### src/rtl/id_ex_stage.sv
// ----------------------------------------------------------------------------
// id_ex_stage
//   Decode / operand-fetch stage and ID/EX pipeline register of the 16-bit
//   pipelined CPU. Holds the general register file, selects register or
//   zero-extended immediate operands, forwards results still in flight from
//   EX, MEM and WB, and raises a load-use stall.
//
// Ports
//   clock, reset         rising-edge clock, asynchronous active-high reset
//   id_ir                instruction currently in ID
//   flush                taken branch: squash id_ir into a bubble
//   ex_alu_o             ALU result of the instruction in EX (forward source)
//   mem_ir, mem_result   instruction in MEM and its result (forward source)
//   wb_ir, wb_data       instruction in WB and its write-back value
//   ex_ir                registered instruction handed to EX
//   reg_A, reg_B         registered ALU operands
//   smdr                 registered store data
//   stall                combinational load-use stall (0 while flush=1)
// ----------------------------------------------------------------------------
module id_ex_stage #(
    parameter int unsigned DW     = 16,
    parameter int unsigned NREG   = 8,
    parameter logic [15:0] NOP_IR = 16'h0000
) (
    input  logic          clock,
    input  logic          reset,
    input  logic [15:0]   id_ir,
    input  logic          flush,
    input  logic [DW-1:0] ex_alu_o,
    input  logic [15:0]   mem_ir,
    input  logic [DW-1:0] mem_result,
    input  logic [15:0]   wb_ir,
    input  logic [DW-1:0] wb_data,
    output logic [15:0]   ex_ir,
    output logic [DW-1:0] reg_A,
    output logic [DW-1:0] reg_B,
    output logic [DW-1:0] smdr,
    output logic          stall
);

    // Opcode encodings (ISA table)
    localparam logic [4:0] OP_NOP   = 5'b00000;
    localparam logic [4:0] OP_LOAD  = 5'b00010;
    localparam logic [4:0] OP_STORE = 5'b00011;
    localparam logic [4:0] OP_SHL   = 5'b00100;
    localparam logic [4:0] OP_CAL   = 5'b00101;
    localparam logic [4:0] OP_SHR   = 5'b00110;
    localparam logic [4:0] OP_CAR   = 5'b00111;
    localparam logic [4:0] OP_ADD   = 5'b01000;
    localparam logic [4:0] OP_ADDI  = 5'b01001;
    localparam logic [4:0] OP_SUB   = 5'b01010;
    localparam logic [4:0] OP_SUBI  = 5'b01011;
    localparam logic [4:0] OP_CMP   = 5'b01100;
    localparam logic [4:0] OP_AND   = 5'b01101;
    localparam logic [4:0] OP_OR    = 5'b01110;
    localparam logic [4:0] OP_XOR   = 5'b01111;
    localparam logic [4:0] OP_MOVI  = 5'b10000;
    localparam logic [4:0] OP_ADDC  = 5'b10001;
    localparam logic [4:0] OP_SUBC  = 5'b10010;
    localparam logic [4:0] OP_JZ    = 5'b11010;
    localparam logic [4:0] OP_JNZ   = 5'b11011;
    localparam logic [4:0] OP_JS    = 5'b11100;
    localparam logic [4:0] OP_JNS   = 5'b11101;
    localparam logic [4:0] OP_JC    = 5'b11110;
    localparam logic [4:0] OP_JNC   = 5'b11111;

    function automatic logic is_writer(input logic [4:0] op);
        return op inside {OP_LOAD, OP_ADD, OP_ADDI, OP_MOVI, OP_ADDC, OP_SUB, OP_SUBI,
                          OP_SUBC, OP_AND, OP_OR, OP_XOR, OP_SHL, OP_SHR, OP_CAL, OP_CAR};
    endfunction

    logic [DW-1:0] gr_q [NREG];
    logic [DW-1:0] gr_d [NREG];
    logic [DW-1:0] gr_rd [NREG];
    logic [15:0]   ex_ir_q, ex_ir_d;
    logic [DW-1:0] reg_a_q, reg_a_d, reg_b_q, reg_b_d, smdr_q, smdr_d;

    logic [4:0]    id_op, ex_op;
    logic [2:0]    id_r1, id_r2, id_r3, ex_dst, mem_dst, wb_dst;
    logic [DW-1:0] imm8, imm4;
    logic          ex_fwd, mem_wr, wb_wr;
    logic [DW-1:0] a_sel, b_sel, s_sel;
    logic          rd_r1, rd_r2, rd_r3;

    // Only opcode and destination of the downstream instructions matter here
    logic unused_ir_bits;
    assign unused_ir_bits = ^{mem_ir[7:0], wb_ir[7:0], ex_ir_q[7:0]};

    assign id_op   = id_ir[15:11];
    assign id_r1   = id_ir[10:8];
    assign id_r2   = id_ir[6:4];
    assign id_r3   = id_ir[2:0];
    assign imm8    = {{(DW-8){1'b0}}, id_ir[7:0]};
    assign imm4    = {{(DW-4){1'b0}}, id_ir[3:0]};
    assign ex_op   = ex_ir_q[15:11];
    assign ex_dst  = ex_ir_q[10:8];
    assign mem_dst = mem_ir[10:8];
    assign wb_dst  = wb_ir[10:8];

    // A LOAD in EX has no data yet; that case is handled by the stall instead
    assign ex_fwd = is_writer(ex_op) && (ex_op != OP_LOAD);
    assign mem_wr = is_writer(mem_ir[15:11]);
    assign wb_wr  = is_writer(wb_ir[15:11]);

    // Forwarded view of every register; later assignments win (EX > MEM > WB > file)
    always_comb begin
        for (int i = 0; i < NREG; i++) begin
            gr_rd[i] = gr_q[i];
            if (wb_wr  && wb_dst  == 3'(i)) gr_rd[i] = wb_data;
            if (mem_wr && mem_dst == 3'(i)) gr_rd[i] = mem_result;
            if (ex_fwd && ex_dst  == 3'(i)) gr_rd[i] = ex_alu_o;
        end
    end

    always_comb begin
        a_sel = '0;
        b_sel = '0;
        s_sel = '0;
        rd_r1 = 1'b0;
        rd_r2 = 1'b0;
        rd_r3 = 1'b0;
        case (id_op)
            OP_ADD, OP_ADDC, OP_SUB, OP_SUBC, OP_CMP, OP_AND, OP_OR, OP_XOR: begin
                a_sel = gr_rd[id_r2];
                b_sel = gr_rd[id_r3];
                rd_r2 = 1'b1;
                rd_r3 = 1'b1;
            end
            OP_ADDI, OP_SUBI: begin
                a_sel = gr_rd[id_r1];
                b_sel = imm8;
                rd_r1 = 1'b1;
            end
            OP_MOVI: b_sel = imm8;
            OP_LOAD: begin
                a_sel = gr_rd[id_r2];
                b_sel = imm4;
                rd_r2 = 1'b1;
            end
            OP_STORE: begin
                a_sel = gr_rd[id_r2];
                b_sel = imm4;
                s_sel = gr_rd[id_r1];
                rd_r1 = 1'b1;
                rd_r2 = 1'b1;
            end
            OP_SHL, OP_SHR, OP_CAL, OP_CAR: begin
                a_sel = gr_rd[id_r1];
                b_sel = imm4;
                rd_r1 = 1'b1;
            end
            OP_JZ, OP_JNZ, OP_JS, OP_JNS, OP_JC, OP_JNC: begin
                a_sel = gr_rd[id_r1];
                b_sel = imm8;
                rd_r1 = 1'b1;
            end
            default: ;
        endcase
    end

    assign stall = !flush && (ex_op == OP_LOAD) &&
                   ((rd_r1 && id_r1 == ex_dst) || (rd_r2 && id_r2 == ex_dst) ||
                    (rd_r3 && id_r3 == ex_dst));

    always_comb begin
        if (flush || stall) begin
            ex_ir_d = NOP_IR;
            reg_a_d = '0;
            reg_b_d = '0;
            smdr_d  = '0;
        end else begin
            ex_ir_d = id_ir;
            reg_a_d = a_sel;
            reg_b_d = b_sel;
            smdr_d  = s_sel;
        end
    end

    always_comb begin
        for (int i = 0; i < NREG; i++) gr_d[i] = gr_q[i];
        if (wb_wr) gr_d[wb_dst] = wb_data;
    end

    always_ff @(posedge clock or posedge reset) begin
        if (reset) begin
            for (int i = 0; i < NREG; i++) gr_q[i] <= '0;
            ex_ir_q <= NOP_IR;
            reg_a_q <= '0;
            reg_b_q <= '0;
            smdr_q  <= '0;
        end else begin
            for (int i = 0; i < NREG; i++) gr_q[i] <= gr_d[i];
            ex_ir_q <= ex_ir_d;
            reg_a_q <= reg_a_d;
            reg_b_q <= reg_b_d;
            smdr_q  <= smdr_d;
        end
    end

    assign ex_ir = ex_ir_q;
    assign reg_A = reg_a_q;
    assign reg_B = reg_b_q;
    assign smdr  = smdr_q;

endmodule

### config.mk
export PLATFORM = ihp-sg13g2
export DESIGN_NAME = id_ex_stage
export DESIGN_NICKNAME = d
export VERILOG_FILES = /design/src/rtl/id_ex_stage.sv
export SDC_FILE = /design/constraint.sdc
export NUM_CORES = 1
export LEC_CHECK = 0
export BUFFER_PORTS_ARGS = -buffer_cell sg13g2_buf_2
export CAP_MARGIN = 20
export CORE_AREA = 17 17 287 290
export DETAILED_ROUTE_END_ITERATION = 10
export DIE_AREA = 0 0 304 307
export SYNTH_ARGS = -nofsm -noshare
export SYNTH_HDL_FRONTEND = slang
export SYNTH_SLANG_ARGS = --single-unit
### constraint.sdc
create_clock -name clock -period 12.8 [get_ports clock]
set_input_delay 2.56 -clock clock [delete_from_list [all_inputs] [get_ports clock]]
set_output_delay 2.56 -clock clock [all_outputs]
set_load 0.02 [all_outputs]
==> impl_results.md, run 1 <==
* Family with the most delay on the worst path: simple AND/OR/NAND/NOR gates
* Crit. End Element: output pin
* Share of layout cells above drive strength 1 at 0.100
* Die X at 304 um
* Fin crit period at 6.23 ns
* Post-CTS Resized at 0
* Post-Place Cell Area at 0.0284 mm^2
* Critical Path Start Type: input port
* Reg power frac at 0.486
* Nets at 2281
* CP max stage delay at 0.21 ns
* Synth Flop Type: dfrbpq_1
* Relative slew slack at 0.677
* Pwr per Cell Area at 67.0 mW/mm^2
* DR DRC count at 0
* Tap cells at 0
* Multi-input gate area at 0.0156 mm^2
* Clk buf depth at 3
* Htree depth at 5
* Pint at 0.00149 W
* RSZ-0062 raised after global routing: false
* First-pass GRT wire length at 127000 um
* Hold WS at 0.285 ns
* Sequential area share after synthesis at 0.327
* Io pins at 164
* Netlist Area Pre-Place at 0.0288 mm^2
* Psw at 0.000516 W
* Die Y at 307 um
* Largest net degree at the start of global routing at 17
* Core box area at 0.0723 mm^2
* Leak Pwr at 2790 nW
* Failing checks: max-fanout violations
* Critical path class: in -> out
* Synth cell types at 38
* Outcome: finished with violations
* Switching portion of total power at 0.257
* Clock power frac at 0.286
* Number of hold buffers added after cts at 0
* Bufs and invs on worst path at 2
* Reg2Reg Depth at 12
* Post-CTS Setup Bufs at 0
* Via Count at 16.9k
* Clock latency on the worst-skew pair at 0.40 ns
* Die Area at 0.0933 mm^2
* Endpoints failing setup at 0
* Crit path max fanout at 7
* Total Wirelength at 87700 um
* Stages on worst setup path at 8
* Final hold violations at 0
* Register area at 0.00941 mm^2
* Crit Reg-Reg Startpoint: ex_ir[14]$_DFF_PP0_
* Hold path start: gr_q[36]$_DFFE_PP0P_
* Routed len/inst at 40.2 um
* Count of pins over their slew limit at 0
* Fillers at 4560
* Area delta synth->final at 3.88%
* # rows at 71
* Post-DRT Antenna Nets at 0
* Synth Net Count at 2126
* Worst-path cell chain: buf_2, nor2b_1, nand2b_1, and2_1, o21ai_1, a21oi_1, nor4_1, buf_2
* Slowest CP cell: nor2b_1
* Gr usage total at 0.120
* Starting Density at 0.399
* Final worst-path cycle share at 0.487
* Max-fanout violation count at 1
* Cells after Synth at 2027
* Vias in the first global route at 16.3k
* Max_cap viols at 0
* Clk root buf: buf_8
* Initial antenna violation count at 0
* Detail Placement HPWL at 72100 um
* Type of the worst min-delay path: reg -> reg
* Flops & latches, synth at 192
* CP Data Arrival Time at 3.67 ns
* DRT iter0 DRCs at 1808
* CP required at 10.24 ns
* Clock transition at the registers of the reported paths at 0.03 ns
* Design area at 0.0299 mm^2
* Vias per cell at 7.73
* Syn_area_per_cell at 14.2 um^2
* Clock buffer count from CTS at 49
* Hold Path Depth at 2
* CTS tree: done
* Setup_tns at 0 ns
* Most frequent CP cell: buf_2
* Max Clock Skew at 0.0191 ns
* Placer Congestion at 0.629
* Crit. Startpoint: id_ir[14]
* Gr ovfl total at 0
* Number of synthesis warnings at 1
* Fmax at 161 MHz
* Ant diodes at 0
* CTS Sinks at 192
* Slew at the pin closest to its max-slew limit at 0.809 ns
* Drt pass-1 iters at 5
* Port-buffer cells at 147
* Comb pwr share at 0.228
* Final Total Pwr at 0.00200 W
* Worst IR Drop VDD at 1.46 mV
==> cells by family after synthesis <==
kind of cell,count (synthesis),synth area share
simple gates,750,0.236
mux,76,0.0562
xor+xnor,11,0.00554
buf+inv,339,0.130
compound gates,659,0.245
flops,192,0.327
==> worst min-delay path, delay by kind of cell (launching register included) <==
family,cells,cell delay (ns)
compound gates,1,0.04
simple gates,1,0.04
flops,1,0.18
==> metrics by stage <==
step | utilization | setup slack [ns] | instances
global route | 0.414 | 6.48 | 2180
CTS | 0.414 | 6.59 | 2180
floorplan | - | 6.78 | 2027
detailed placement | 0.393 | 6.60 | 2131
global placement | 0.393 | 6.60 | 2131
finish | 0.414 | 6.57 | 2180
==> cells in the mapped netlist, types with 3 or more instances <==
cell type | instances | share of area
o21ai_1 | 295 | 0.093
nor2_1 | 213 | 0.054
dfrbpq_1 | 192 | 0.33
nand2_1 | 166 | 0.042
a221oi_1 | 122 | 0.061
buf_1 | 110 | 0.028
a21oi_1 | 90 | 0.028
a22oi_1 | 76 | 0.029
a21o_1 | 75 | 0.033
mux2_1 | 64 | 0.040
inv_1 | 63 | 0.012
buf_4 | 61 | 0.031
and4_1 | 59 | 0.030
and2_1 | 55 | 0.017
buf_2 | 55 | 0.017
nand2b_1 | 50 | 0.016
buf_8 | 46 | 0.038
nand3_1 | 39 | 0.012
nor3_1 | 28 | 0.0088
nand4_1 | 26 | 0.0098
nor2b_1 | 20 | 0.0063
and3_1 | 17 | 0.0075
or2_1 | 16 | 0.0050
nor4_1 | 14 | 0.0053
mux4_1 | 12 | 0.016
nand3b_1 | 11 | 0.0049
or4_1 | 10 | 0.0050
nor2_2 | 9 | 0.0034
xor2_1 | 8 | 0.0040
nor4_2 | 7 | 0.0053
or3_1 | 5 | 0.0022
buf_16 | 3 | 0.0047
nand2_2 | 3 | 0.0011
xnor2_1 | 3 | 0.0015
==> worst paths after layout <==
check,endpoint,slack [ns]
worst min-delay path,gr_q[36]$_DFFE_PP0P_,0.29
min in group asynchronous,reg_A[14]$_DFF_PP0_,2.55
max in group asynchronous,gr_q[19]$_DFFE_PP0P_,8.98
worst max-delay path,stall,6.57
worst min register to register,gr_q[36]$_DFFE_PP0P_,0.29
worst max register to register,reg_A[13]$_DFF_PP0_,10.14
==> layout make-up <==
class                           instances  area share
Sequential cell                       192       0.314
Multi-Input combinational cell       1496       0.523
Clock buffer                           49      0.0503
Inverter                               64      0.0118
Timing Repair Buffer                  379       0.101
==> cell usage in the layout (no fill, tap or decap), types with 10 or more instances in the layout <==
cell type / instances
a221oi_1: 122
a21o_1: 75
or2_1: 16
mux4_1: 12
and3_1: 17
and4_1: 59
nand4_1: 26
a21oi_1: 90
and2_1: 55
nand2b_1: 50
buf_16: 16
nand2_1: 166
or4_1: 10
nand3_1: 39
o21ai_1: 295
dfrbpq_1: 192
nor4_1: 14
buf_2: 147
nor2_1: 213
nor3_1: 28
buf_1: 232
inv_1: 63
a22oi_1: 76
mux2_1: 64
nor2b_1: 20
buf_8: 33
nand3b_1: 11
==> metal layers <==
metal / wire length [um] / global-route usage / vias to the layer above / share of wire
Metal2: 35900 / 0.262 / 7988 / 0.41
Metal3: 42700 / 0.209 / 1106 / 0.49
Metal1: - / - / 7708 / -
Metal5: 458 / 0.00124 / - / 0.0052
Metal4: 8580 / 0.0133 / 51 / 0.098
==> power groups by stage <==
| stage | clock network (W) | logic (W) | registers, W |
|---|---|---|---|
| finish | 0.000572 | 0.000457 | 0.000975 |
| global route | 0.000600 | 0.000485 | 0.000981 |
| CTS | 0.000573 | 0.000440 | 0.000974 |
| detailed placement | 0 | 0.000437 | 0.000980 |
| global placement | 0 | 0.000430 | 0.000978 |
| floorplan | 0 | 0.000307 | 0.000986 |
==> sequential cells by signal, indices dropped and copies added (netlist names) <==
| signal | count |
|---|---|
| ex_ir | 16 |
| reg_A | 16 |
| reg_B | 16 |
| smdr | 16 |
| gr_q | 128 |
(Power assumes the default switching activity.)
==> run 2: changes to the inputs <==
- clock period: 12.8 -> 6.4 ns (I/O delays scaled with it)
==> impl_results.md, run 2 (synthesis gave the netlist of run 1 again) <==
* Vias in the first global route at 16.1k
* Slew at the pin closest to its max-slew limit at 0.794 ns
* Post-CTS Setup Bufs at 0
* Initial antenna violation count at 0
* Final hold violations at 0
* Die X at 304 um
* Gr ovfl total at 0
* Crit. End Element: flip-flop
* Slowest CP cell: a21oi_1
* Final worst setup slack at 2.62 ns
* Metal2 usage at 0.267
* Fin crit period at 3.78 ns
* Endpoints failing setup at 0
* Relative slew slack at 0.683
* Bufs and invs on worst path at 7
* Post-DRT Antenna Nets at 0
* DR DRC count at 0
* CTS tree: done
* CP max stage delay at 0.32 ns
* Design area at 0.0299 mm^2
* Reg2Reg Depth at 13
* Core box area at 0.0723 mm^2
* Most frequent CP cell: buf_1
* Detail Placement HPWL at 72500 um
* Share of layout cells above drive strength 1 at 0.100
* Ant diodes at 0
* Htree depth at 5
* Clock transition at the registers of the reported paths at 0.03 ns
* CTS Sinks at 192
* GRT busiest layer: Metal2
* Worst flop-to-flop path endpoint: reg_A[12]$_DFF_PP0_
* Leak Pwr at 2780 nW
* Port-buffer cells at 147
* Worst-path cell chain: buf_2, or2_1, a21oi_1, buf_1, buf_1, and2_1, buf_1, buf_1, buf_1, buf_1, a22oi_1, a21oi_1, nor2_1, a22oi_1, nand4_1, o21ai_1
* Number of hold buffers added after cts at 0
* Crit Reg-Reg Startpoint: ex_ir[14]$_DFF_PP0_
* Setup_tns at 0 ns
* Post-CTS Resized at 0
* Family with the most delay on the worst path: buffers and inverters
* Register name with the most flops: gr_q
* Die Area at 0.0933 mm^2
* Critical Path Start Type: input port
* Fmax at 265 MHz
* Type of the worst min-delay path: reg -> reg
* Crit. Startpoint: wb_ir[14]
* Max_cap viols at 0
* Worst Hold End: gr_q[2]$_DFFE_PP0P_
* Largest net degree at the start of global routing at 17
* Register-to-register setup slack at 3.73 ns
* Critical path class: in -> reg
* Via Count at 16.9k
* Total Wirelength at 88400 um
* Routed len/inst at 40.5 um
* DRT iter0 DRCs at 1947
* Drt pass-1 iters at 5
* Outcome: finished with violations
* Max reg flops at 128
* Starting Density at 0.399
* Most frequent cells in the layout: 295 x o21ai_1, 234 x buf_1, 213 x nor2_1, 192 x dfrbpq_1, 166 x nand2_1
* Gr usage total at 0.120
* Metal4 GRT Util at 0.0104
* Nets at 2283
* Clock latency on the worst-skew pair at 0.39 ns
* Final worst-path cycle share at 0.590
* Tap cells at 0
* RSZ-0062 raised after global routing: false
* CP required at 6.64 ns
* Max-fanout violation count at 1
* Final Total Pwr at 0.00402 W
* Hold WS at 0.285 ns
* Worst slack, placed at 2.38 ns
* Vias per cell at 7.73
* Clk buf depth at 3
* Crit path max fanout at 8
* First-pass GRT wire length at 127000 um
* Failing checks: max-fanout violations
* # rows at 71
* Die Y at 307 um
* Most common cell after layout, fill and taps aside: o21ai_1
* Clk root buf: buf_8
* Metal3 usage at 0.210
* Count of pins over their slew limit at 0
* CP Data Arrival Time at 4.02 ns
* Post-Place Cell Area at 0.0284 mm^2
* Pwr per Cell Area at 134 mW/mm^2
* Hold Path Depth at 2
* Area delta synth->final at 3.93%
* Worst IR Drop VDD at 5.18 mV
* Placer Congestion at 0.612
* Io pins at 164
* Hold path start: gr_q[2]$_DFFE_PP0P_
* Clock buffer count from CTS at 49
* Max Clock Skew at 0.0126 ns
* Fillers at 4572
[run 2: changes by cell type in the layout (fill, tap and decap cells not counted)]
cell / before / now
buf_1: 232 / 234
[run 2: worst min-delay path, cell delays in order (launching register included)]
cell,delay (ns)
dfrbpq_1,0.18
nand2_1,0.04
o21ai_1,0.04
[run 2: stage by stage]
| stage | utilization | std cells |
|---|---|---|
| floorplan | - | 2027 |
| global placement | 0.393 | 2133 |
| detailed placement | 0.393 | 2133 |
| CTS | 0.414 | 2182 |
| global route | 0.414 | 2182 |
| finish | 0.414 | 2182 |
[run 2: per-layer routing]
layer / up-vias / part of all wire / routed length, um
Metal1: 7715 / - / -
Metal2: 7912 / 0.41 / 35900
Metal3: 1175 / 0.49 / 43100
Metal4: 55 / 0.10 / 9010
Metal5: - / 0.0046 / 408
[run 2: worst max path at each step]
stage	cells past startpoint	endpoint
2_1_floorplan	1	ex_ir[0]$_DFF_PP0_
3_3_place_gp	16	reg_A[7]$_DFF_PP0_
3_5_place_dp	16	reg_A[7]$_DFF_PP0_
4_1_cts	8	stall
5_1_grt	16	reg_A[7]$_DFF_PP0_
6_report	16	reg_A[6]$_DFF_PP0_
[run 2: power breakdown]
part,switching [W],internal [W]
registers,0.0000595,0.00189
logic,0.000577,0.000339
clock network,0.000414,0.000743
[run 2: final cells by class]
cell class | count | area, um^2 | share of cell area
multi-input cells | 1496 | 15600 | 0.522
flip-flops and latches | 192 | 9410 | 0.314
inverters | 64 | 354 | 0.0118
clock buffers | 49 | 1500 | 0.0503
repair buffers | 381 | 3030 | 0.101
==> run 3: changes to the inputs <==
- clock period: 6.4 -> 3.7 ns (I/O delays scaled with it)
==> impl_results.md, run 3 (synthesis gave the netlist of run 1 again) <==
* Outcome: finished with violations
* Failing checks: max-fanout violations
* Post-DRT Antenna Nets at 0
* Port-buffer cells at 147
* Critical path class: in -> reg
* Crit. End Element: flip-flop
* Endpoints failing setup at 0
* Area delta synth->final at 4.69%
* RSZ-0062 raised after global routing: false
* Final worst setup slack at 0.837 ns
* Post-CTS Setup Bufs at 0
* Final hold violations at 0
* Die Y at 307 um
* Leak Pwr at 2770 nW
* Max-fanout violation count at 1
* DRT iter0 DRCs at 1720
* Core box area at 0.0723 mm^2
* Family with the most delay on the worst path: compound AO/OA/AOI/OAI gates
* Most common cell after layout, fill and taps aside: o21ai_1
* Clock buffer count from CTS at 49
* Vias in the first global route at 16.4k
* Count of pins over their slew limit at 0
* Final design utilization at 0.417
* Type of the worst min-delay path: reg -> reg
* Detail Placement HPWL at 73700 um
* Register area at 0.00941 mm^2
* Starting Density at 0.399
* Final Total Pwr at 0.00698 W
* Critical Path Start Type: input port
* Max_cap viols at 0
* Tap cells at 0
* Initial antenna violation count at 0
* DRT Metal2 WL at 36500 um
* DR WL Metal4 at 9320 um
* CTS tree: done
* Most frequent cells in the layout: 295 x o21ai_1, 253 x buf_1, 213 x nor2_1, 192 x dfrbpq_1, 166 x nand2_1
* Drt pass-1 iters at 5
* DR DRC count at 0
* Worst IR Drop VDD at 12.4 mV
* Clock latency on the worst-skew pair at 0.39 ns
* Post-CTS Resized at 0
* Fillers at 4592
* First-pass GRT wire length at 128000 um
* Clk root buf: buf_8
* Bufs and invs on worst path at 5
* Crit path max fanout at 8
* Most frequent CP cell: buf_1
* CP max stage delay at 0.27 ns
* Final worst-path cycle share at 0.774
* Max Clock Skew at 0.0134 ns
* Fin crit period at 2.86 ns
* CTS Sinks at 192
* Largest net degree at the start of global routing at 17
* Routed len/inst at 40.6 um
* Gr ovfl total at 0
* Share of layout cells above drive strength 1 at 0.103
* Clock transition at the registers of the reported paths at 0.04 ns
* Number of hold buffers added after cts at 0
* Slowest CP cell: a21oi_1
* Max reg flops at 128
* Total Wirelength at 89700 um
* Uppermost layer routed: Metal5
* CP required at 3.94 ns
* Nets at 2310
* Die Area at 0.0933 mm^2
* Gr usage total at 0.122
* Io pins at 164
* Hold WS at 0.289 ns
* Placer Congestion at 0.606
* Worst slack, placed at 0.559 ns
* Htree depth at 5
* Vias per cell at 7.79
* Worst-path cell chain: buf_2, or2_1, a21oi_1, buf_1, buf_1, and2_1, buf_1, buf_2, a221oi_1, o21ai_1, nor2_1, a21oi_1, nand4_1, o21ai_1
* Setup_tns at 0 ns
* # rows at 71
* Slew at the pin closest to its max-slew limit at 0.762 ns
* CP Data Arrival Time at 3.10 ns
* Die X at 304 um
* Relative slew slack at 0.696
* Pwr per Cell Area at 232 mW/mm^2
* Register name with the most flops: gr_q
* Multi-input gate area at 0.0156 mm^2
* WL Metal3 at 43400 um
* Fmax at 349 MHz
* Via Count at 17.2k
* Clk buf depth at 3
* Ant diodes at 0
## run 3: changes by cell type in the layout (fill, tap and decap cells not counted), sizes merged
| cell | change |
|---|---|
| buf | +27 |
## run 3: report_power, final
part           switching [W]  internal, W
Sequential          0.000107      0.00327
Clock               0.000712      0.00129
Combinational        0.00101     0.000591
## run 3: layout make-up
class,instances,area share
inverter,64,0.0118
multi-input combinational,1496,0.519
timing repair buffer,408,0.108
clock buffer,49,0.0499
sequential,192,0.312
## run 3: path summary, 6_finish.rpt
check	startpoint	endpoint	slack [ns]	depth (start not counted)
worst max-delay path	wb_ir[14]	reg_A[5]$_DFF_PP0_	0.84	14
worst min-delay path	gr_q[69]$_DFFE_PP0P_	gr_q[69]$_DFFE_PP0P_	0.29	2
worst max register to register	ex_ir[14]$_DFF_PP0_	reg_A[2]$_DFF_PP0_	1.00	11
worst min register to register	gr_q[69]$_DFFE_PP0P_	gr_q[69]$_DFFE_PP0P_	0.29	2
max in group asynchronous	reset	gr_q[40]$_DFFE_PP0P_	2.20	5
min in group asynchronous	reset	gr_q[28]$_DFFE_PP0P_	0.70	2
## run 3: layer usage
metal,track usage,up-vias
Metal3,0.213,1244
Metal2,0.269,8150
Metal5,0.000583,-
Metal4,0.0125,45
Metal1,-,7779
## run 3: worst reg2reg max path, delay by kind of cell (launching register included)
family	cells	stage delay, ns
flip-flops	1	0.21
buffers and inverters	2	0.51
AO/OA/AOI/OAI	5	0.92
AND/OR/NAND/NOR	4	0.95
## run 3: per-stage QoR
step                      instances  cell area (um^2)
final                          2209             30100
after detailed placement       2160             28600
after global placement         2160             28600
after CTS                      2209             30100
after global routing           2209             30100
after floorplan                2027             28800
